`config.mk`:
```
export PLATFORM = ihp-sg13g2
export DESIGN_NAME = seq_detector_param_flat
export DESIGN_NICKNAME = d
export VERILOG_FILES = /design/src/rtl/seq_detector_param_pkg.sv /design/src/rtl/seq_detector_param_if.sv /design/src/rtl/seq_detector_param_sat_counter.sv /design/src/rtl/seq_detector_param.sv /design/src/flat_wrapper.sv
export SDC_FILE = /design/constraint.sdc
export NUM_CORES = 1
export LEC_CHECK = 0
export BUFFER_PORTS_ARGS = -buffer_cell sg13g2_buf_2
export CAP_MARGIN = 20
export CELL_PAD_IN_SITES_DETAIL_PLACEMENT = 0
export CELL_PAD_IN_SITES_GLOBAL_PLACEMENT = 2
export CORE_ASPECT_RATIO = 0.7
export CORE_MARGIN = 17
export CORE_UTILIZATION = 37
export DETAILED_ROUTE_END_ITERATION = 16
export PLACE_DENSITY = 0.93
export SLEW_MARGIN = 20
export SYNTH_ARGS = -nofsm -noshare
export SYNTH_HDL_FRONTEND = slang
export SYNTH_SLANG_ARGS = --single-unit
```
`constraint.sdc`:
```
create_clock -name clk -period 1.83 [get_ports clk]
set_clock_uncertainty 0.05 [all_clocks]
set_input_delay 0.183 -clock clk [delete_from_list [all_inputs] [get_ports clk]]
set_output_delay 0.183 -clock clk [all_outputs]
set_load 0.05 [all_outputs]
```
`src/rtl/seq_detector_param_pkg.sv`:
```
// Shared types and helpers for the parametrised serial pattern detector.
package seq_det_pkg;

  typedef enum logic {
    IDLE  = 1'b0,
    ARMED = 1'b1
  } state_e;

  // Width needed to hold any length from 0 up to pat_w inclusive.
  function automatic int len_w(input int pat_w);
    return $clog2(pat_w + 1);
  endfunction

endpackage

```
`src/rtl/seq_detector_param_if.sv`:
```
// Configuration, serial input and result signals of the pattern detector.
interface seq_detector_param_if
  import seq_det_pkg::*;
#(
  parameter int PAT_W = 8,
  parameter int CNT_W = 16
);
  localparam int LEN_W = len_w(PAT_W);

  // No back-pressure: in_bit is consumed on every edge where in_valid is high
  // and cfg_we is low; match is a one-cycle registered pulse.
  logic             cfg_we;
  logic [PAT_W-1:0] cfg_pattern;
  logic [LEN_W-1:0] cfg_len;
  logic             cfg_overlap;
  logic             in_valid;
  logic             in_bit;
  logic             cnt_clr;
  logic             armed;
  logic             match;
  logic [CNT_W-1:0] match_count;
  state_e           dbg_state;

  modport master (
    output cfg_we, cfg_pattern, cfg_len, cfg_overlap, in_valid, in_bit, cnt_clr,
    input  armed, match, match_count, dbg_state
  );

  modport slave (
    input  cfg_we, cfg_pattern, cfg_len, cfg_overlap, in_valid, in_bit, cnt_clr,
    output armed, match, match_count, dbg_state
  );

endinterface

```
`src/rtl/seq_detector_param_sat_counter.sv`:
```
// Saturating up-counter; a clear that coincides with an increment leaves 1.
module sat_counter #(
  parameter int W = 16
) (
  input  logic         clk,
  input  logic         rst,
  input  logic         inc,
  input  logic         clr,
  output logic [W-1:0] count
);

  always_ff @(posedge clk) begin
    if (rst) begin
      count <= '0;
    end else if (clr) begin
      count <= inc ? W'(1) : '0;
    end else if (inc && (count != '1)) begin
      count <= count + W'(1);
    end
  end

endmodule

```
`src/rtl/seq_detector_param.sv`:
```
// Runtime-loadable serial pattern detector with overlap control and a
// saturating match counter.
module seq_detector_param
  import seq_det_pkg::*;
#(
  parameter int PAT_W = 8,
  parameter int CNT_W = 16
) (
  input logic clk,
  input logic rst,
  seq_detector_param_if.slave bus
);

  localparam int LEN_W = len_w(PAT_W);
  localparam logic [LEN_W-1:0] PAT_L = LEN_W'(PAT_W);

  state_e           state_q, state_d;
  logic [PAT_W-1:0] pattern_q, pattern_d;
  logic [LEN_W-1:0] len_q, len_d;
  logic             overlap_q, overlap_d;
  logic [PAT_W-1:0] hist_q, hist_d;
  logic [LEN_W-1:0] fill_q, fill_d;
  logic             match_q;

  logic [PAT_W-1:0] hist_shift;
  logic [LEN_W-1:0] fill_inc;
  logic [LEN_W-1:0] eff_len;
  logic [PAT_W-1:0] mask;
  logic             accept;
  logic             hit;

  assign hist_shift = {hist_q[PAT_W-2:0], bus.in_bit};
  assign fill_inc   = (fill_q == PAT_L) ? fill_q : fill_q + LEN_W'(1);
  assign eff_len    = (bus.cfg_len > PAT_L) ? PAT_L : bus.cfg_len;

  // Only the low len bits take part in the compare.
  always_comb begin
    mask = '0;
    for (int i = 0; i < PAT_W; i++) begin
      mask[i] = (LEN_W'(i) < len_q);
    end
  end

  assign accept = (state_q == ARMED) && bus.in_valid && !bus.cfg_we;
  assign hit    = accept && (fill_inc >= len_q) &&
                  (((hist_shift ^ pattern_q) & mask) == '0);

  always_comb begin
    state_d   = state_q;
    pattern_d = pattern_q;
    len_d     = len_q;
    overlap_d = overlap_q;
    hist_d    = hist_q;
    fill_d    = fill_q;
    if (bus.cfg_we) begin
      pattern_d = bus.cfg_pattern;
      len_d     = eff_len;
      overlap_d = bus.cfg_overlap;
      hist_d    = '0;
      fill_d    = '0;
      state_d   = (eff_len == '0) ? IDLE : ARMED;
    end else if (accept) begin
      hist_d = hist_shift;
      // Non-overlapping mode needs len fresh bits after every hit.
      fill_d = (hit && !overlap_q) ? '0 : fill_inc;
    end
  end

  always_ff @(posedge clk) begin
    if (rst) begin
      state_q   <= IDLE;
      pattern_q <= '0;
      len_q     <= '0;
      overlap_q <= 1'b0;
      hist_q    <= '0;
      fill_q    <= '0;
      match_q   <= 1'b0;
    end else begin
      state_q   <= state_d;
      pattern_q <= pattern_d;
      len_q     <= len_d;
      overlap_q <= overlap_d;
      hist_q    <= hist_d;
      fill_q    <= fill_d;
      match_q   <= hit;
    end
  end

  sat_counter #(.W(CNT_W)) u_cnt (
    .clk   (clk),
    .rst   (rst),
    .inc   (hit),
    .clr   (bus.cnt_clr),
    .count (bus.match_count)
  );

  assign bus.armed     = (state_q == ARMED);
  assign bus.match     = match_q;
  assign bus.dbg_state = state_q;

endmodule

```
`src/flat_wrapper.sv`:
```
// flat-port wrapper written by rule: the top's interface ports become plain ports
module seq_detector_param_flat import seq_det_pkg::*;
#(
  parameter int PAT_W = 8,
  parameter int CNT_W = 16
)
  (clk, rst, bus_cfg_we, bus_cfg_pattern, bus_cfg_len, bus_cfg_overlap, bus_in_valid, bus_in_bit, bus_cnt_clr, bus_armed, bus_match, bus_match_count, bus_dbg_state);
  seq_detector_param_if #(.PAT_W(PAT_W), .CNT_W(CNT_W)) bus_i ();
  input logic clk;
  input logic rst;
  input wire logic [$bits(bus_i.cfg_we)-1:0] bus_cfg_we;
  input wire logic [$bits(bus_i.cfg_pattern)-1:0] bus_cfg_pattern;
  input wire logic [$bits(bus_i.cfg_len)-1:0] bus_cfg_len;
  input wire logic [$bits(bus_i.cfg_overlap)-1:0] bus_cfg_overlap;
  input wire logic [$bits(bus_i.in_valid)-1:0] bus_in_valid;
  input wire logic [$bits(bus_i.in_bit)-1:0] bus_in_bit;
  input wire logic [$bits(bus_i.cnt_clr)-1:0] bus_cnt_clr;
  output wire logic [$bits(bus_i.armed)-1:0] bus_armed;
  output wire logic [$bits(bus_i.match)-1:0] bus_match;
  output wire logic [$bits(bus_i.match_count)-1:0] bus_match_count;
  output wire logic [$bits(bus_i.dbg_state)-1:0] bus_dbg_state;
  assign bus_i.cfg_we = bus_cfg_we;
  assign bus_i.cfg_pattern = bus_cfg_pattern;
  assign bus_i.cfg_len = bus_cfg_len;
  assign bus_i.cfg_overlap = bus_cfg_overlap;
  assign bus_i.in_valid = bus_in_valid;
  assign bus_i.in_bit = bus_in_bit;
  assign bus_i.cnt_clr = bus_cnt_clr;
  assign bus_armed = bus_i.armed;
  assign bus_match = bus_i.match;
  assign bus_match_count = bus_i.match_count;
  assign bus_dbg_state = bus_i.dbg_state;
  seq_detector_param #(.PAT_W(PAT_W), .CNT_W(CNT_W)) u_core (.clk(clk), .rst(rst), .bus(bus_i));
endmodule
```
Word-level counts from Yosys, hierarchy flattened
Cells that the tools add are included.
{"block": "totals", "ff_bits": 42, "latch_bits": 0, "ramBits": 0, "mem_bits_ro": 0, "inputBits": 19, "out_inout_bits": 19, "word_cells": 43, "memories": 0}
{"block": "op_classes", "add_sub_neg": 2, "mul": 0, "div_mod_pow": 0, "n_lt_le_gt_ge": 10, "n_eq_ne": 2, "shift": 0, "muxes": 7, "n_bitwise": 2, "n_reduce_logical": 12}
{"operator": "two-way mux 16 bit", "n": 2}
{"operator": "adder 16 x 1 -> 16 bit (second input constant)", "n": 1}
{"operator": "less-than comparator 3 x 4 -> 1 bit (first input constant)", "n": 4}
{"operator": "!= test 16 bit (second input constant)", "n": 1}
{"operator": "two-way mux 4 bit", "n": 3}
{"operator": "bitwise AND 8 bit", "n": 1}
{"operator": "logical NOT 8 bit", "n": 1}
{"operator": "less-than comparator 1 x 4 -> 1 bit (first input constant)", "n": 2}
{"operator": "less-than comparator 2 x 4 -> 1 bit (first input constant)", "n": 2}
{"operator": "XOR 8 bit", "n": 1}
{"operator": "logical AND 1 bit", "n": 6}
{"operator": "adder 4 x 1 -> 4 bit (second input constant)", "n": 1}
{"operator": "== test 4 bit (second input constant)", "n": 1}
{"operator": "greater-or-equal comparator 4 bit", "n": 1}
{"operator": "> comparator 4 bit (second input constant)", "n": 1}
{"operator": "logical NOT 4 bit", "n": 1}
{"operator": "logical NOT 1 bit", "n": 2}
{"operator": "two-way mux 1 bit", "n": 2}
{"operator": "nonzero test 2 bit", "n": 1}
{"operator": "OR reduction 2 bit", "n": 1}

Logic depth before layout (Yosys ltp)
{"block": "depth", "depth_word": 8, "depth_mapped": 10, "mapped_depth_nobuf": 7}

Modules after synthesis
Synthesis repeated with hierarchy kept, for this count alone.
{"block": "hier_totals", "hier_cells": 263, "area_unflattened_um2": 4123.9}
{"module": "seq_detector_param", "instances": 1, "cells_per_inst": 167, "area_each_um2": 2574.4, "seq_area_each_um2": 1273.7}
{"module": "sat_counter", "instances": 1, "cells_per_inst": 96, "area_each_um2": 1549.5, "seq_area_each_um2": 783.8}

Least setup slack after synthesis
No wires, ideal clock.
{"block": "synth_path", "path_kind": "register to register", "from": "register u_core.u_cnt.count[1]", "to": "register u_core.u_cnt.count[0]", "setup_ps": 125, "t_arrival_ps": 1591, "required_ps": 1655, "slack_ps": 65, "path_stages_with_launch": 11, "n_path_buf": 3, "period_less_slack_ps": 1765, "cell_sequence": "dfrbpq_1 -> and4_1 -> and4_1 -> buf_8 -> and4_2 -> nand3_1 -> nand3b_1 -> buf_4 -> buf_8 -> mux2_1 -> nor2b_1"}
{"block": "synth_via", "elab_chain_len": 3}
{"element": "start: declaration", "line_no": "seq_detector_param_sat_counter.sv:9", "rtl": "output logic [W-1:0] count"}
{"element": "start signal: assignment", "line_no": "seq_detector_param_sat_counter.sv:16", "rtl": "count <= inc ? W'(1) : '0;"}
{"element": "start signal: assignment", "line_no": "seq_detector_param_sat_counter.sv:18", "rtl": "count <= count + W'(1);"}
{"element": "!= test 16 bit", "line_no": "seq_detector_param_sat_counter.sv:17", "rtl": "end else if (inc && (count != '1)) begin"}
{"element": "logical AND 1 bit", "line_no": "seq_detector_param_sat_counter.sv:17"}
{"element": "nonzero test 2 bit (no line)"}
Every way passes these cells.
A chain may end at the register's enable or synchronous reset.

Worst setup path in the final report
{"block": "layout_path", "from": "register u_core.u_cnt.count[1]", "to": "register u_core.u_cnt.count[8]"}
{"block": "layout_via", "elab_chain_len": 3, "word_cells_on_any_way": 6, "cone_classes": "add/sub (1); eq/ne (1); mux (2); reduce/logical (2)"}
{"element": "adder 16 x 1 -> 16 bit or != test 16 bit (tied branches)", "line_no": "seq_detector_param_sat_counter.sv:18, seq_detector_param_sat_counter.sv:17"}
{"element": "two-way mux 16 bit or logical AND 1 bit (tied branches)", "line_no": "seq_detector_param_sat_counter.sv:17"}
{"element": "two-way mux 16 bit or nonzero test 2 bit (tied branches)"}
Parallel ways exist; a longest one is shown, timed or not. The select of a mux whose other input is x is not followed.

==> impl_results.md <==
- Status: finished, final reports clean
- Period utilization: 91.9%
- GRT Overall Usage: 5.32%
- CTS sink count: 42
- # rows: 22
- Setup TNS: 0 ns
- Hold Path Class: input port to register
- Final Hold Violating Endpoints: 0
- Hold endpoint: u_core.len_q[3]$_SDFFE_PP0P_
- Reg2reg start: u_core.u_cnt.count[1]$_SDFFE_PP0P_
- Worst R2R Setup Slack: 0.15 ns
- Post-DP Area: 4710 um2
- Hold_ws: 0.0497 ns
- Worst path required time: 1.89 ns
- Synth area leader: dfrbpq_1
- Initial DRC Count: 72
- Max-cap violations: 0
- Yosys synthesis warning count: 1
- Pwr Total: 1.77 mW
- CP Capture Type: register
- Core footprint: 10400 um2
- Cells after Synth: 256
- Critical Path Start Type: register
- Vias per cell: 5.50
- Die Y: 122 um
- Sequential cell area fraction in the yosys report: 50.3%
- Area grow syn2layout: 19.3%
- Area contributors post-synth: dfrbpq_1 50%, a21oi_1 8.9%, nand2_1 8.0%
- Gr ovfl total: 0
- Slew headroom: 91.1%
- #FFs+latches synth: 42
- Largest net degree at the start of global routing: 9
- Clock Path Buffers: 2
- CTS root buf: buf_4
- Max-fanout violation count: 0
- Commonest non-fill, non-tap cells in the layout: 45 x nand2_1, 42 x dfrbpq_1, 42 x tiehi, 40 x a21oi_1, 37 x buf_2
- Post-CTS Resized: 0
- Global-route wire length before repair: 11600 um
- Worst-path clk slew: 0.05 ns
- WL per Instance: 20.5 um
- Initial antenna violation count: 0
- Max Freq: 594 MHz
- Vias in the first global route: 1988
- DR vias: 1958
- Lkg Pwr: 358 nW
- Synthesized area per cell: 16.0 um2
- DRT antenna net count: 0
- Min-delay src: rst
- H-Tree Level Count: 3
- Latest clock arrival within the worst-skew pair: 0.23 ns
- Well tap count: 0
- Die extent in x: 160 um
- Reg2Reg Depth: 9
- Crit path time final: 1.68 ns
- Synth top area share: 50.3%
- Critical path data arrival time: 1.74 ns
- Most common cell after layout, fill and taps aside: nand2_1
- Mapped Area: 4090 um2
- GP Congestion: 0.499
- Area of the die: 19500 um2
- IO buf count: 37
- I/O pin count: 38
- Num CTS Buffers: 9
- Maximum vdd drop: 3.78 mV
- CTS tree: built
- Worst Hold Path Cells: 2
- Reg2reg end: u_core.u_cnt.count[8]$_SDFFE_PP0P_
- RSZ-0062 raised after global routing: no
- Final instance area: 4880 um2
- DRC viols: 0
- DP Wirelength: 5760 um
- Slew @ Worst Pin: 0.224 ns
- Slew Limit Fails: 0
- Critical path class: register to register
- Setup violators final: 0
- Cell area power density: 362 nW/um2
- Share of cells above drive strength 1: 16.0%
- Diode count: 0
- Wire length after detailed routing: 7290 um
- Initial core utilization: 39.3%
- Hold-fix buffers at CTS: 0
- Router iterations before antenna repair: 4
- Crit-path max FO: 8
- Post-synth cell types: 29
- Fin nets: 371
[state kept, by name, indices dropped and copies added, names as in the netlist]
register            count
u_core.u_cnt.count     16
u_core.pattern_q        8
u_core.hist_q           7
u_core.fill_q           4
u_core.len_q            4
u_core.bus.armed        1
u_core.bus.match        1
u_core.overlap_q        1
[Yosys cell counts]
master / number
dfrbpq_1: 42
or4_1: 1
buf_4: 1
o21ai_1: 19
or3_2: 10
or2_1: 4
nand2b_1: 2
nor3_1: 3
and3_1: 1
inv_1: 6
nand4_1: 4
nand3_1: 9
and4_2: 1
nor2_1: 17
xor2_1: 8
xnor2_1: 1
buf_1: 10
nand2_1: 45
a22oi_1: 6
tiehi: 1
buf_8: 3
and2_1: 5
a221oi_1: 2
and4_1: 4
mux2_1: 1
a21oi_1: 40
or3_1: 3
nor2b_1: 5
nand3b_1: 2
[repair_timing]
action,4_1_cts,5_1_grt
setup endpoints to repair,0,2
hold endpoints to repair,0,0
setup buffers,0,1
[critical path: stages (launching register included)]
cell,delay (ns)
dfrbpq_1,0.25
and4_1,0.22
and4_1,0.19
and4_2,0.21
nand3_1,0.11
nand3b_1,0.10
buf_1,0.17
buf_1,0.12
o21ai_1,0.07
a21oi_1,0.07
[cell families (layout without fill, tap and decap cells)]
logic type                Yosys count  after routing  share of synthesized area (%)
and+or+nand+nor                   116            116                           25.9
AOI/OAI and AO/OA                  67             67                           15.4
DFF                                42             42                           50.3
buffers and inverters              20             79                           4.66
xor gates and xnor gates            9              9                           3.19
other                               1             42                          0.177
muxes                               1              1                          0.443
[how the worst max path moves through the flow]
stage,start,to,cells past startpoint
2_1_floorplan,u_core.u_cnt.count[1]$_SDFFE_PP0P_,u_core.u_cnt.count[0]$_SDFFE_PP0P_,10
3_3_place_gp,u_core.u_cnt.count[1]$_SDFFE_PP0P_,u_core.u_cnt.count[8]$_SDFFE_PP0P_,9
3_5_place_dp,u_core.u_cnt.count[1]$_SDFFE_PP0P_,u_core.u_cnt.count[8]$_SDFFE_PP0P_,9
4_1_cts,u_core.u_cnt.count[1]$_SDFFE_PP0P_,u_core.u_cnt.count[8]$_SDFFE_PP0P_,9
5_1_grt,u_core.u_cnt.count[1]$_SDFFE_PP0P_,u_core.u_cnt.count[9]$_SDFFE_PP0P_,9
6_report,u_core.u_cnt.count[1]$_SDFFE_PP0P_,u_core.u_cnt.count[8]$_SDFFE_PP0P_,9
[routing by layer]
layer | track usage (%) | routed length [um]
Metal5 | 0 | 0
Metal3 | 9.45 | 3620
Metal2 | 12.2 | 3620
Metal4 | 0 | 52
[metrics by stage]
step | util [%] | worst slack [ns] | instances
6_report | 46.9 | 0.147 | 356
5_1_grt | 46.9 | 0.0136 | 356
4_1_cts | 46.8 | 0.117 | 355
3_5_place_dp | 45.2 | 0.133 | 340
3_3_place_gp | 45.2 | 0.160 | 340
2_1_floorplan | - | 0.0648 | 297
[layout make-up]
class,instances,area [um2]
clock inverter,6,32.7
sequential,42,2060
timing repair buffer,58,488
tie,42,305
clock buffer,9,131
inverter,6,32.7
fill,648,5540
multi-input combinational,193,1840
[power by group]
group          internal [mW]  switching (mW)
clock network          0.191           0.219
logic                 0.0340          0.0586
registers               1.26         0.00942
Note: power is estimated with default switching activity, not from simulation.
